$ cat config.mk
export PLATFORM = asap7
export DESIGN_NAME = rf_wb_arbiter
export DESIGN_NICKNAME = d
export VERILOG_FILES = /design/src/rtl/rf_wb_arbiter.sv
export SDC_FILE = /design/constraint.sdc
export NUM_CORES = 1
export LEC_CHECK = 0
export BUFFER_PORTS_ARGS = -buffer_cell BUFx2_ASAP7_75t_R
export CAP_MARGIN = 25
export CORE_ASPECT_RATIO = 1.4
export CORE_UTILIZATION = 40
export CORNER = BC
export DETAILED_ROUTE_END_ITERATION = 7
export GPL_ROUTABILITY_DRIVEN = 1
export SKIP_CTS_REPAIR_TIMING = 1
export SLEW_MARGIN = 20
export SYNTH_ARGS = -nofsm -noshare
export SYNTH_HDL_FRONTEND = slang
export SYNTH_SLANG_ARGS = --single-unit
$ cat constraint.sdc
# times in ps, capacitances in fF
create_clock -name CLK -period 330 [get_ports CLK]
set_input_delay 49.5 -clock CLK [delete_from_list [all_inputs] [get_ports CLK]]
set_output_delay 49.5 -clock CLK [all_outputs]
set_load 2 [all_outputs]
$ cat src/rtl/rf_wb_arbiter.sv
// rf_wb_arbiter: sole write-side master of the 31-entry register file.
// Merges never-stalling pipeline writeback with buffered long-latency results.
//
// Ports:
//   CLK, RST_X              clock, async active-low reset
//   P_VALID/P_RD/P_DATA     pipeline writeback (highest priority, never stalls)
//   LL_VALID/LL_READY       long-latency result handshake into the FIFO
//   LL_RD/LL_DATA           long-latency destination and data
//   ISSUE_VALID/ISSUE_RD    long-latency issue; marks destination pending
//   WNUM/WDATA              registered rf write port (WNUM=0 means no write)
//   BUSY                    pending-destination bitmap (bit 0 always 0)
//   LL_COUNT                FIFO occupancy
//
// Optional macro RF_WB_BYPASS_EN: an LL result arriving at an empty FIFO
// while the pipeline is not writing skips the FIFO (1-cycle LL latency).
module rf_wb_arbiter #(
    parameter int DEPTH      = 4,
    parameter int DEPTH_LOG2 = 2
) (
    input  logic                  CLK,
    input  logic                  RST_X,
    input  logic                  P_VALID,
    input  logic [4:0]            P_RD,
    input  logic [31:0]           P_DATA,
    input  logic                  LL_VALID,
    output logic                  LL_READY,
    input  logic [4:0]            LL_RD,
    input  logic [31:0]           LL_DATA,
    input  logic                  ISSUE_VALID,
    input  logic [4:0]            ISSUE_RD,
    output logic [4:0]            WNUM,
    output logic [31:0]           WDATA,
    output logic [31:0]           BUSY,
    output logic [DEPTH_LOG2:0]   LL_COUNT
);

    localparam logic [DEPTH_LOG2:0]   FULL    = DEPTH[DEPTH_LOG2:0];
    localparam logic [DEPTH_LOG2:0]   CNT_ONE = 1;
    localparam logic [DEPTH_LOG2-1:0] PTR_ONE = 1;

    logic [4:0]            fifo_rd   [DEPTH];
    logic [31:0]           fifo_data [DEPTH];
    logic [DEPTH_LOG2-1:0] rptr;
    logic [DEPTH_LOG2-1:0] wptr;
    logic [DEPTH_LOG2:0]   count;
    logic [DEPTH_LOG2:0]   count_d;

    logic [4:0]            wnum_q;
    logic [4:0]            wnum_d;
    logic [31:0]           wdata_q;
    logic [31:0]           wdata_d;
    logic [31:0]           busy_q;
    logic [31:0]           busy_d;
    logic [31:0]           set_m;
    logic [31:0]           clr_m;

    logic                  p_wr;
    logic                  empty;
    logic                  push;
    logic                  pop;
    logic                  bypass;
    logic                  fifo_push;
    logic [4:0]            head_rd;
    logic [31:0]           head_data;

    assign p_wr      = P_VALID && (P_RD != 5'd0);
    assign empty     = (count == '0);
    assign LL_READY  = (count != FULL);
    assign push      = LL_VALID && LL_READY;
    assign head_rd   = fifo_rd[rptr];
    assign head_data = fifo_data[rptr];

`ifdef RF_WB_BYPASS_EN
    assign bypass    = push && empty && !p_wr;
`else
    assign bypass    = 1'b0;
`endif

    assign fifo_push = push && !bypass;
    // A zero-destination pipeline request is a no-write and lets the FIFO drain.
    assign pop       = !p_wr && !empty;

    always_comb begin
        wnum_d  = 5'd0;
        wdata_d = wdata_q;
        clr_m   = '0;
        unique case (1'b1)
            p_wr: begin
                wnum_d  = P_RD;
                wdata_d = P_DATA;
            end
            pop: begin
                wnum_d         = head_rd;
                wdata_d        = head_data;
                clr_m[head_rd] = 1'b1;
            end
            bypass: begin
                wnum_d       = LL_RD;
                wdata_d      = LL_DATA;
                clr_m[LL_RD] = 1'b1;
            end
            default: ;
        endcase
    end

    always_comb begin
        set_m = '0;
        if (ISSUE_VALID && (ISSUE_RD != 5'd0)) begin
            set_m[ISSUE_RD] = 1'b1;
        end
        // Set is applied after clear so a same-cycle issue wins; r0 never pends.
        busy_d = ((busy_q & ~clr_m) | set_m) & ~32'd1;
    end

    always_comb begin
        count_d = count;
        unique case ({fifo_push, pop})
            2'b10:   count_d = count + CNT_ONE;
            2'b01:   count_d = count - CNT_ONE;
            default: count_d = count;
        endcase
    end

    always_ff @(posedge CLK or negedge RST_X) begin
        if (!RST_X) begin
            wnum_q  <= '0;
            wdata_q <= '0;
            busy_q  <= '0;
            count   <= '0;
            rptr    <= '0;
            wptr    <= '0;
        end else begin
            wnum_q  <= wnum_d;
            wdata_q <= wdata_d;
            busy_q  <= busy_d;
            count   <= count_d;
            if (fifo_push) begin
                wptr <= wptr + PTR_ONE;
            end
            if (pop) begin
                rptr <= rptr + PTR_ONE;
            end
        end
    end

    // Storage needs no reset: occupancy is tracked by the pointers and count.
    always_ff @(posedge CLK) begin
        if (fifo_push) begin
            fifo_rd[wptr]   <= LL_RD;
            fifo_data[wptr] <= LL_DATA;
        end
    end

    assign WNUM     = wnum_q;
    assign WDATA    = wdata_q;
    assign BUSY     = busy_q;
    assign LL_COUNT = count;

endmodule

==> results of run 1 <==
==> per-stage QoR <==
stage	cells	total power (W)	instance area [um^2]	hold WS, ps
2_1_floorplan	1240	0.00460	155	32.6
3_3_place_gp	1499	0.00502	167	44.5
3_5_place_dp	1499	0.00504	167	44.6
4_1_cts	1521	0.00577	172	-4.77
5_1_grt	1556	0.00596	174	0.120
6_report	1556	0.00576	174	2.84
==> cell families (layout without fill, tap and decap cells) <==
kind of cell,Yosys count,count (layout),synth area share
other,2,76,0.000578
buffers and inverters,241,389,0.0887
xor gates and xnor gates,7,7,0.00741
AOI/OAI and AO/OA,300,300,0.198
and+or+nand+nor,393,393,0.233
DFF,223,223,0.473
==> layer usage <==
layer	global-route usage	share of wire
M4	0.0212	0.077
M3	0.187	0.51
M2	0.190	0.38
M5	0.0223	0.034
M7	0	0
M6	0	0
==> critical path, stage by stage (launching register included) <==
cell and delay (ps):
DFFASRHQNx1 43, BUFx6f 23, BUFx3 58, NAND2x1 16, OA211x2 21, OR3x1 13, AND3x1 19, AO21x1 13
==> state kept, by name (all words and copies together), names as in the netlist <==
name,count
WDATA,32
LL_COUNT,3
BUSY,31
rptr,2
fifo_data,128
wptr,2
fifo_rd,20
WNUM,5
==> power by group through the flow <==
stage / sequential, W / combinational (W) / clock, W
final: 0.00224 / 0.00278 / 0.000744
after global routing: 0.00227 / 0.00292 / 0.000778
after CTS: 0.00224 / 0.00277 / 0.000756
after detailed placement: 0.00227 / 0.00276 / 0
after global placement: 0.00227 / 0.00275 / 0
after floorplan: 0.00225 / 0.00235 / 0
==> cells in the mapped netlist, drive strengths merged <==
library cell | count | area, um^2
XNOR2 | 7 | 1.12
TIEHI | 1 | 0.0437
NAND3 | 1 | 0.160
NAND2 | 115 | 10.1
OA21 | 9 | 0.919
INV | 156 | 6.82
AO211 | 1 | 0.233
OR4 | 13 | 1.33
BUF | 85 | 6.62
NOR2 | 113 | 9.89
DFFHQN | 148 | 43.2
AOI211 | 1 | 0.175
AO32 | 27 | 3.15
AND2 | 8 | 0.700
OAI21 | 1 | 0.117
OA211 | 76 | 8.86
OR3 | 38 | 3.32
AO21 | 178 | 15.6
AO22 | 7 | 0.919
OR5 | 20 | 2.33
DFFASRHQN | 75 | 28.4
AND3 | 76 | 6.65
OR2 | 5 | 0.437
AND4 | 4 | 0.408
TIELO | 1 | 0.0437
==> path summary, 6_finish.rpt <==
kind / slack, ps / from / cells after the start / end
worst min-delay path: 3 / P_RD[3] / 2 / WNUM[3]$_DFF_PN0_
worst min register to register: 45 / fifo_data[3][10]$_DFFE_PP_ / 2 / fifo_data[3][10]$_DFFE_PP_
max in group asynchronous: 242 / RST_X / 2 / wptr[0]$_DFFE_PN0P_
worst max register to register: 56 / rptr[0]$_DFFE_PN0P_ / 7 / WDATA[16]$_DFFE_PN0P_
worst max-delay path: 56 / rptr[0]$_DFFE_PN0P_ / 7 / WDATA[16]$_DFFE_PN0P_
min in group asynchronous: 7 / RST_X / 1 / WDATA[28]$_DFFE_PN0P_
==> cell type report <==
type	count	area, um^2
Clock buffer	19	4.52
Clock inverter	3	0.306
Fill cell	2051	198
Inverter	156	6.82
Multi-Input combinational cell	700	66.4
Sequential cell	223	71.6
Tap cell	168	4.90
Tie cell	76	3.32
Timing Repair Buffer	211	16.3
==> results.md, run 1 <==
- CP Capture Type: flop
- Worst EP required: 378 ps
- Sequential area share after synthesis: 0.473
- Hold crit path type: in2reg
- Worst Path Arrival: 322 ps
- Total number of vias: 10,827
- Initial Utilization: 0.407
- DRC errors left: 0
- Status: complete, no violations
- Synthesized cell area: 151 um^2
- Die X: 18.4 um
- Top Ports: 157
- Post-layout util: 0.468
- Row Count: 84
- CTS Sinks: 223
- M3 routed WL: 1.72 mm
- Die span in y: 25.0 um
- Total wire length: 3.40 mm
- Final setup fails: 0
- Period minus WS final: 274 ps
- Pin count of the biggest net entering global routing: 71
- Clock slew at reported path FFs: 14 ps
- Most frequent cells in the layout: BUFx2, AO21x1, INVx1
- Slew Limit Fails: 0
- Combinational share of power: 0.482
- First-pass GRT wire length: 5.21 mm
- Final nets: 1,465
- Rel. slew slack: 0.505
- Achievable Freq: 3650 MHz
- Max-Cap Viols: 0
- Iter 0 DRT Violations: 277
- CP max FO: 70
- Hold Violations, Final: 0
- Final Wtd Congestion: 0.538
- Most common cell after layout, fill and taps aside: BUFx2
- Clock Tree Buf Depth: 3
- P per Cell Area: 33,100 nW/um^2
- Synthesized instance count: 1,166
- Detailed Routing Iterations Pass 1: 4
- Flops & latches, synth: 223
- Gr usage total: 0.0868
- Flop pwr share: 0.389
- Worst-skew pair later-pin latency: 62 ps
- N_diodes: 0
- Total congestion overflow: 0
- Vias per inst: 6.96
- Layout cell share with drive strength beyond 1: 0.246
- Final setup margin: 56.1 ps
- Tcrit/Tclk final: 0.830
- CP Class: reg2reg
- Dpl hpwl: 2.30 mm
- Sw frac: 0.365
- Final setup skew: 5.83 ps
- NetSw: 0.00210 W
- Htree depth: 1
- Wire per inst: 2.19 um
- IO Port Bufs: 155
- Final ANT Viol Nets: 0
- TritonCTS buffer count: 13
- Clk pwr share: 0.129
- Worst slew pin tran: 158 ps
- Maximum vdd drop: 13.2 mV
- Crit start category: flop
- WL M4: 262 um
- Yosys Warn Count: 1
- Core area: 372 um^2
- DRT M2 WL: 1.30 mm
- Area growth, synth to finish: 15.0%
- Synthesized area per cell: 0.130 um^2
- RSZ-0062 raised after global routing: false
- Pre-CTS WS: 75.6 ps
- Root Buffer: BUFx8
- LEAKAGE: 94.4 nW
- Die area: 462 um^2
- Netlist cell types: 28
- CTS tree: done
- Internal power: 0.00366 W
- Vias in the first global route: 9,873
- Setup TNS: 0 ps
Power figures use the tool's default switching activity.
==> run 2, diff against run 1 <==
==> constraint.sdc (replaced) <==
# times in ps, capacitances in fF
create_clock -name CLK -period 250 [get_ports CLK]
set_input_delay 37.5 -clock CLK [delete_from_list [all_inputs] [get_ports CLK]]
set_output_delay 37.5 -clock CLK [all_outputs]
set_load 2 [all_outputs]
==> run 2 against run 1 <==
  * The flow now finishes with violations (negative hold slack)
  * Critical path depth shrank 1
  * Setup slack lost 42 ps
  * Sequential power grew 32%
  * Count of clock-buffer cells in the layout shrank 1
  * Die area is the same
  * Total power grew 33%
  * Critical path type unchanged
==> results.md, run 2 (same netlist as run 1, synthesis figures left out) <==
- Post-route cell area: 181 um^2 (was 174 um^2)
- Vias in the first global route: 9,901 (was 9,873)
- Worst-skew pair later-pin latency: 65 ps (was 62 ps)
- IO Port Bufs: 155 (unchanged)
- Final setup skew: 5.73 ps (was 5.83 ps)
- Total of fill cells in the finished design: 2,020 (was 2,051)
- Max Used Layer: M5 (unchanged)
- Placed Area: 168 um^2 (was 167 um^2)
- Layout cell share with drive strength beyond 1: 0.292 (was 0.246)
- Initial Utilization: 0.407 (unchanged)
- Slew Limit Fails: 0 (unchanged)
- First-pass GRT wire length: 5.29 mm (was 5.21 mm)
- Number of flip-flops in the largest register: 128 (unchanged)
- Top Ports: 157 (unchanged)
- DRT M2 WL: 1.32 mm (was 1.30 mm)
- Worst Path Arrival: 293 ps (was 322 ps)
- M3 routed WL: 1.81 mm (was 1.72 mm)
- Die X: 18.4 um (unchanged)
- Achievable Freq: 4240 MHz (was 3650 MHz)
- CP max FO: 72 (was 70)
- Maximum vdd drop: 17.5 mV (was 13.2 mV)
- CP Capture Type: flop (unchanged)
- DRC errors left: 0 (unchanged)
- LEAKAGE: 99.3 nW (was 94.4 nW)
- Htree depth: 1 (unchanged)
- Crit start category: flop (unchanged)
- Gr usage total: 0.0882 (was 0.0868)
- Setup TNS: 0 ps (unchanged)
- Die span in y: 25.0 um (unchanged)
- Inst Count DP: 1,510 (was 1,499)
- Worst slew pin tran: 118 ps (was 158 ps)
- Most flops, register: fifo_data (unchanged)
- Total congestion overflow: 0 (unchanged)
- Worst-case hold slack: -0.365 ps (was 2.84 ps)
- Vias per inst: 6.84 (was 6.96)
- Finished Layout Cells: 1,645 (was 1,556)
- Clock slew at reported path FFs: 19 ps (was 14 ps)
- Wire per inst: 2.13 um (was 2.19 um)
- Clock Tree Buf Depth: 3 (unchanged)
- Final nets: 1,555 (was 1,465)
- Most frequent cells in the layout: BUFx2, AO21x1, INVx1 (unchanged)
- TritonCTS buffer count: 13 (unchanged)
- Final Wtd Congestion: 0.543 (was 0.538)
- Failing checks: negative hold slack
- Period minus WS final: 236 ps (was 274 ps)
- Multi-input gate area: 66.4 um^2 (unchanged)
- Root Buffer: BUFx8 (unchanged)
- Dpl hpwl: 2.35 mm (was 2.30 mm)
- Total number of vias: 11,245 (was 10,827)
- Pin count of the biggest net entering global routing: 73 (was 71)
- Core area: 372 um^2 (unchanged)
- Detailed Routing Iterations Pass 1: 4 (unchanged)
- Die area: 462 um^2 (unchanged)
- Area growth, synth to finish: 19.7% (was 15.0%)
- Rel. slew slack: 0.630 (was 0.505)
- P per Cell Area: 42,300 nW/um^2 (was 33,100 nW/um^2)
- FF/Latch Area: 71.6 um^2 (unchanged)
- CTS tree: done (unchanged)
- RSZ-0062 raised after global routing: false (unchanged)
- Hold crit path type: in2async (was in2reg)
- CP Class: reg2reg (unchanged)
- Final setup fails: 0 (unchanged)
- Tcrit/Tclk final: 0.944 (was 0.830)
- Final ANT Viol Nets: 0 (unchanged)
- Row Count: 84 (unchanged)
- N_diodes: 0 (unchanged)
- Max-Cap Viols: 0 (unchanged)
- Most common cell after layout, fill and taps aside: BUFx2 (unchanged)
- Total wire length: 3.50 mm (was 3.40 mm)
- Status: finished with violations (was complete, no violations)
- WL M4: 290 um (was 262 um)
- Iter 0 DRT Violations: 263 (was 277)
- CTS Sinks: 223 (unchanged)
- Worst EP required: 307 ps (was 378 ps)
- Hold Violations, Final: 2 (was 0)
==> run 2: metal layers <==
layer	up-vias	GRT usage
M7	-	0
M6	0	0
M5	0	0.0163
M4	84	0.0194
M3	585	0.194
M2	6135	0.196
M1	4441	-
==> run 2: layout make-up <==
| cell class | count | area share |
|---|---|---|
| Clock buffer | 18 | 0.0257 |
| Clock inverter | 3 | 0.00185 |
| Inverter | 156 | 0.0376 |
| Multi-Input combinational cell | 700 | 0.366 |
| Sequential cell | 223 | 0.395 |
| Tap cell | 168 | 0.0270 |
| Tie cell | 76 | 0.0183 |
| Timing Repair Buffer | 301 | 0.128 |
==> run 2: critical path, cell delays in order (launching register included) <==
cell and delay (ps):
DFFASRHQNx1 46, BUFx6f 23, BUFx6f 33, OA211x2 44, OR3x1 22, AND3x1 14, AO21x1 16
==> run 2: worst paths after layout <==
kind	from	endpoint	slack, ps	cells past startpoint
setup / recovery	rptr[0]$_DFFE_PN0P_	WDATA[22]$_DFFE_PN0P_	14	6
hold / removal	RST_X	rptr[1]$_DFFE_PN0P_	-0.4	3
setup reg to reg	rptr[0]$_DFFE_PN0P_	WDATA[22]$_DFFE_PN0P_	14	6
hold reg to reg	fifo_data[3][18]$_DFFE_PP_	fifo_data[3][18]$_DFFE_PP_	45	2
max in group asynchronous	RST_X	BUSY[8]$_DFF_PN0_	218	3
min in group CLK	P_VALID	WNUM[3]$_DFF_PN0_	-0.05	2
==> run 2: stage by stage <==
step | power [W] | util | hold WS (ps) | setup slack (ps)
finish | 0.00767 | 0.487 | -0.365 | 14.0
global route | 0.00795 | 0.487 | 0.0853 | 0.609
CTS | 0.00767 | 0.465 | -18.1 | 30.4
detailed placement | 0.00667 | 0.451 | 44.5 | 33.2
global placement | 0.00665 | 0.451 | 44.5 | 34.5
floorplan | 0.00607 | - | 20.6 | 41.7
==> run 2: report_power, final <==
group	internal (W)	leakage, nW	switching [W]
Clock	0.000530	4.85	0.000479
Combinational	0.00183	62.6	0.00187
Sequential	0.00252	31.8	0.000435
==> run 3, diff against run 2 <==
--- a/config.mk
+++ b/config.mk
@@ -7,7 +7,7 @@
 export LEC_CHECK = 0
 export BUFFER_PORTS_ARGS = -buffer_cell BUFx2_ASAP7_75t_R
 export CAP_MARGIN = 25
-export CORE_ASPECT_RATIO = 1.4
+export CORE_ASPECT_RATIO = 1.1
 export CORE_UTILIZATION = 40
 export CORNER = BC
 export DETAILED_ROUTE_END_ITERATION = 7
==> run 3 against run 2 <==
  * The flow now finishes without violations
  * Clock power rose by 11%
  * Wire length is 0.43% higher
  * Clock skew decreased by 0.86 ps
  * Utilization increased by 1.8 points
  * Via count increased by 4.3%
  * Critical path type unchanged
==> results.md, run 3 (same netlist as run 1, synthesis figures left out) <==
- Hold_sp: LL_DATA[27]
- Post-route cell area: 189 um^2 (was 181 um^2)
- Most flops, register: fifo_data (unchanged)
- CTS tree: done (unchanged)
- Setup TNS: 0 ps (unchanged)
- Crit start category: flop (unchanged)
- Die area: 461 um^2 (was 462 um^2)
- Detailed Routing Iterations Pass 1: 3 (was 4)
- Initial Utilization: 0.404 (was 0.407)
- Placed Area: 167 um^2 (was 168 um^2)
- Most common cell after layout, fill and taps aside: BUFx2 (unchanged)
- Crit-path leading delay family: buffers and inverters (was compound AO/OA/AOI/OAI gates)
- Final Wtd Congestion: 0.567 (was 0.543)
- Total of fill cells in the finished design: 2,042 (was 2,020)
- M3 routed WL: 1.76 mm (was 1.81 mm)
- Gr usage total: 0.0876 (was 0.0882)
- Worst slew pin tran: 110 ps (was 118 ps)
- Worst Path Arrival: 305 ps (was 293 ps)
- Period minus WS final: 238 ps (was 236 ps)
- Reg2reg end: WDATA[2]$_DFFE_PN0P_ (was WDATA[22]$_DFFE_PN0P_)
- R2R depth: 7 (was 6)
- Status: complete, no violations (was finished with violations)
- Total congestion overflow: 0 (unchanged)
- DRT M2 WL: 1.39 mm (was 1.32 mm)
- Hold crit path type: in2reg (was in2async)
- Total number of vias: 11,728 (was 11,245)
- Rel. slew slack: 0.656 (was 0.630)
- Multi-input gate area: 66.4 um^2 (unchanged)
- Total wire length: 3.52 mm (was 3.50 mm)
- Clock Tree Buf Depth: 3 (unchanged)
- Hold Path Stages: 4
- Vias in the first global route: 10,169 (was 9,901)
- Crit-path slowest cell: DFFASRHQNx1 (unchanged)
- IO Port Bufs: 155 (unchanged)
- Die X: 20.6 um (was 18.4 um)
- Final ANT Viol Nets: 0 (unchanged)
- Achievable Freq: 4210 MHz (was 4240 MHz)
- Pin count of the biggest net entering global routing: 65 (was 73)
- Top Ports: 157 (unchanged)
- CP Class: reg2reg (unchanged)
- Tcrit/Tclk final: 0.950 (was 0.944)
- Layout cell share with drive strength beyond 1: 0.346 (was 0.292)
- First-pass GRT wire length: 5.28 mm (was 5.29 mm)
- Root Buffer: BUFx4 (was BUFx8)
- Iter 0 DRT Violations: 223 (was 263)
- TritonCTS buffer count: 26 (was 13)
- Dpl hpwl: 2.23 mm (was 2.35 mm)
- Final setup skew: 4.87 ps (was 5.73 ps)
- R2r startpoint: rptr[1]$_DFFE_PN0P_ (was rptr[0]$_DFFE_PN0P_)
- Maximum vdd drop: 10.5 mV (was 17.5 mV)
- Clock slew at reported path FFs: 12 ps (was 19 ps)
- Final setup fails: 0 (unchanged)
- Worst-skew pair later-pin latency: 74 ps (was 65 ps)
- Max Used Layer: M5 (unchanged)
- Number of flip-flops in the largest register: 128 (unchanged)
- CTS Sinks: 223 (unchanged)
- Slew Limit Fails: 0 (unchanged)
- Htree depth: 1 (unchanged)
- RSZ-0062 raised after global routing: false (unchanged)
- CP max FO: 32 (was 72)
- Row Count: 75 (was 84)
- WP buf/inv: 3 (was 2)
- N_diodes: 0 (unchanged)
- Most frequent cells in the layout: BUFx2, AO21x1, INVx1 (unchanged)
- Die span in y: 22.4 um (was 25.0 um)
- Crit-path max cell delay: 65 ps (was 46 ps)
- DRC errors left: 0 (unchanged)
- Max-Cap Viols: 0 (unchanged)
- Worst EP required: 317 ps (was 307 ps)
- Area growth, synth to finish: 25.1% (was 19.7%)
- Hold path endpoint: fifo_data[0][27]$_DFFE_PP_
- P per Cell Area: 41,500 nW/um^2 (was 42,300 nW/um^2)
- Hold Violations, Final: 0 (was 2)
- R2R setup slack: 12 ps (was 14 ps)
- Post-layout util: 0.505 (was 0.487)
- FF/Latch Area: 71.6 um^2 (unchanged)
- LEAKAGE: 104 nW (was 99.3 nW)
- Cell Chain, Critical Path: INVx1 -> BUFx3 -> OA211x2 -> OR3x1 -> AND3x1 -> AO21x1 -> BUFx2 (was BUFx6f -> BUFx6f -> OA211x2 -> OR3x1 -> AND3x1 -> AO21x1)
- Core area: 375 um^2 (was 372 um^2)
- WL M4: 261 um (was 290 um)
- Vias per inst: 6.70 (was 6.84)
- Final nets: 1,665 (was 1,555)
- Wire per inst: 2.01 um (was 2.13 um)
- CP Capture Type: flop (unchanged)
==> run 3: cell count changes in the layout (fill, tap and decap cells not counted), sizes merged <==
cell / delta
BUF: +126
INV: -2
==> run 3: cell type report <==
class | instances | area share
repair buffers | 398 | 0.160
clock inverters | 1 | 0.000231
inverters | 156 | 0.0360
multi-input cells | 700 | 0.350
well taps | 150 | 0.0231
tie cells | 76 | 0.0175
clock buffers | 47 | 0.0346
flip-flops and latches | 223 | 0.378
==> run 3: power by group <==
| part | internal (W) | switching (W) | leakage, nW | total (W) |
|---|---|---|---|---|
| logic | 0.00188 | 0.00189 | 66.7 | 0.00377 |
| clock network | 0.000635 | 0.000486 | 5.40 | 0.00112 |
| registers | 0.00253 | 0.000436 | 31.8 | 0.00296 |
| total | 0.00504 | 0.00281 | 104 | 0.00785 |
==> run 3: worst min-delay path, cell delays in order <==
cell,delay (ps)
BUFx2,11
BUFx2,12
BUFx2,15
AO21x1,15
==> run 3: worst max path at each step <==
stage / slack (ps) / start / depth (start not counted) / end
2_1_floorplan: 42 / LL_COUNT[0]$_DFFE_PN0P_ / 6 / BUSY[23]$_DFF_PN0_
3_3_place_gp: 25 / rptr[1]$_DFFE_PN0P_ / 5 / BUSY[8]$_DFF_PN0_
3_5_place_dp: 20 / rptr[1]$_DFFE_PN0P_ / 5 / BUSY[12]$_DFF_PN0_
4_1_cts: 15 / rptr[1]$_DFFE_PN0P_ / 5 / BUSY[20]$_DFF_PN0_
5_1_grt: 1 / rptr[1]$_DFFE_PN0P_ / 7 / WDATA[10]$_DFFE_PN0P_
6_report: 12 / rptr[1]$_DFFE_PN0P_ / 7 / WDATA[2]$_DFFE_PN0P_
==> run 3: metrics by stage <==
| step | cells | power (W) | hold WS, ps | setup slack, ps |
|---|---|---|---|---|
| after floorplan | 1240 | 0.00607 | 20.6 | 41.7 |
| after global placement | 1490 | 0.00664 | 44.6 | 24.7 |
| after detailed placement | 1490 | 0.00665 | 44.6 | 19.7 |
| after CTS | 1538 | 0.00777 | -28.3 | 14.8 |
| after global routing | 1751 | 0.00813 | 0.116 | 1.46 |
| final | 1751 | 0.00785 | 5.10 | 12.4 |
==> run 3: layer usage <==
layer | vias up | track usage
M7 | - | 0
M6 | 0 | 0
M5 | 0 | 0.0282
M4 | 121 | 0.0219
M3 | 562 | 0.181
M2 | 6370 | 0.197
M1 | 4675 | -
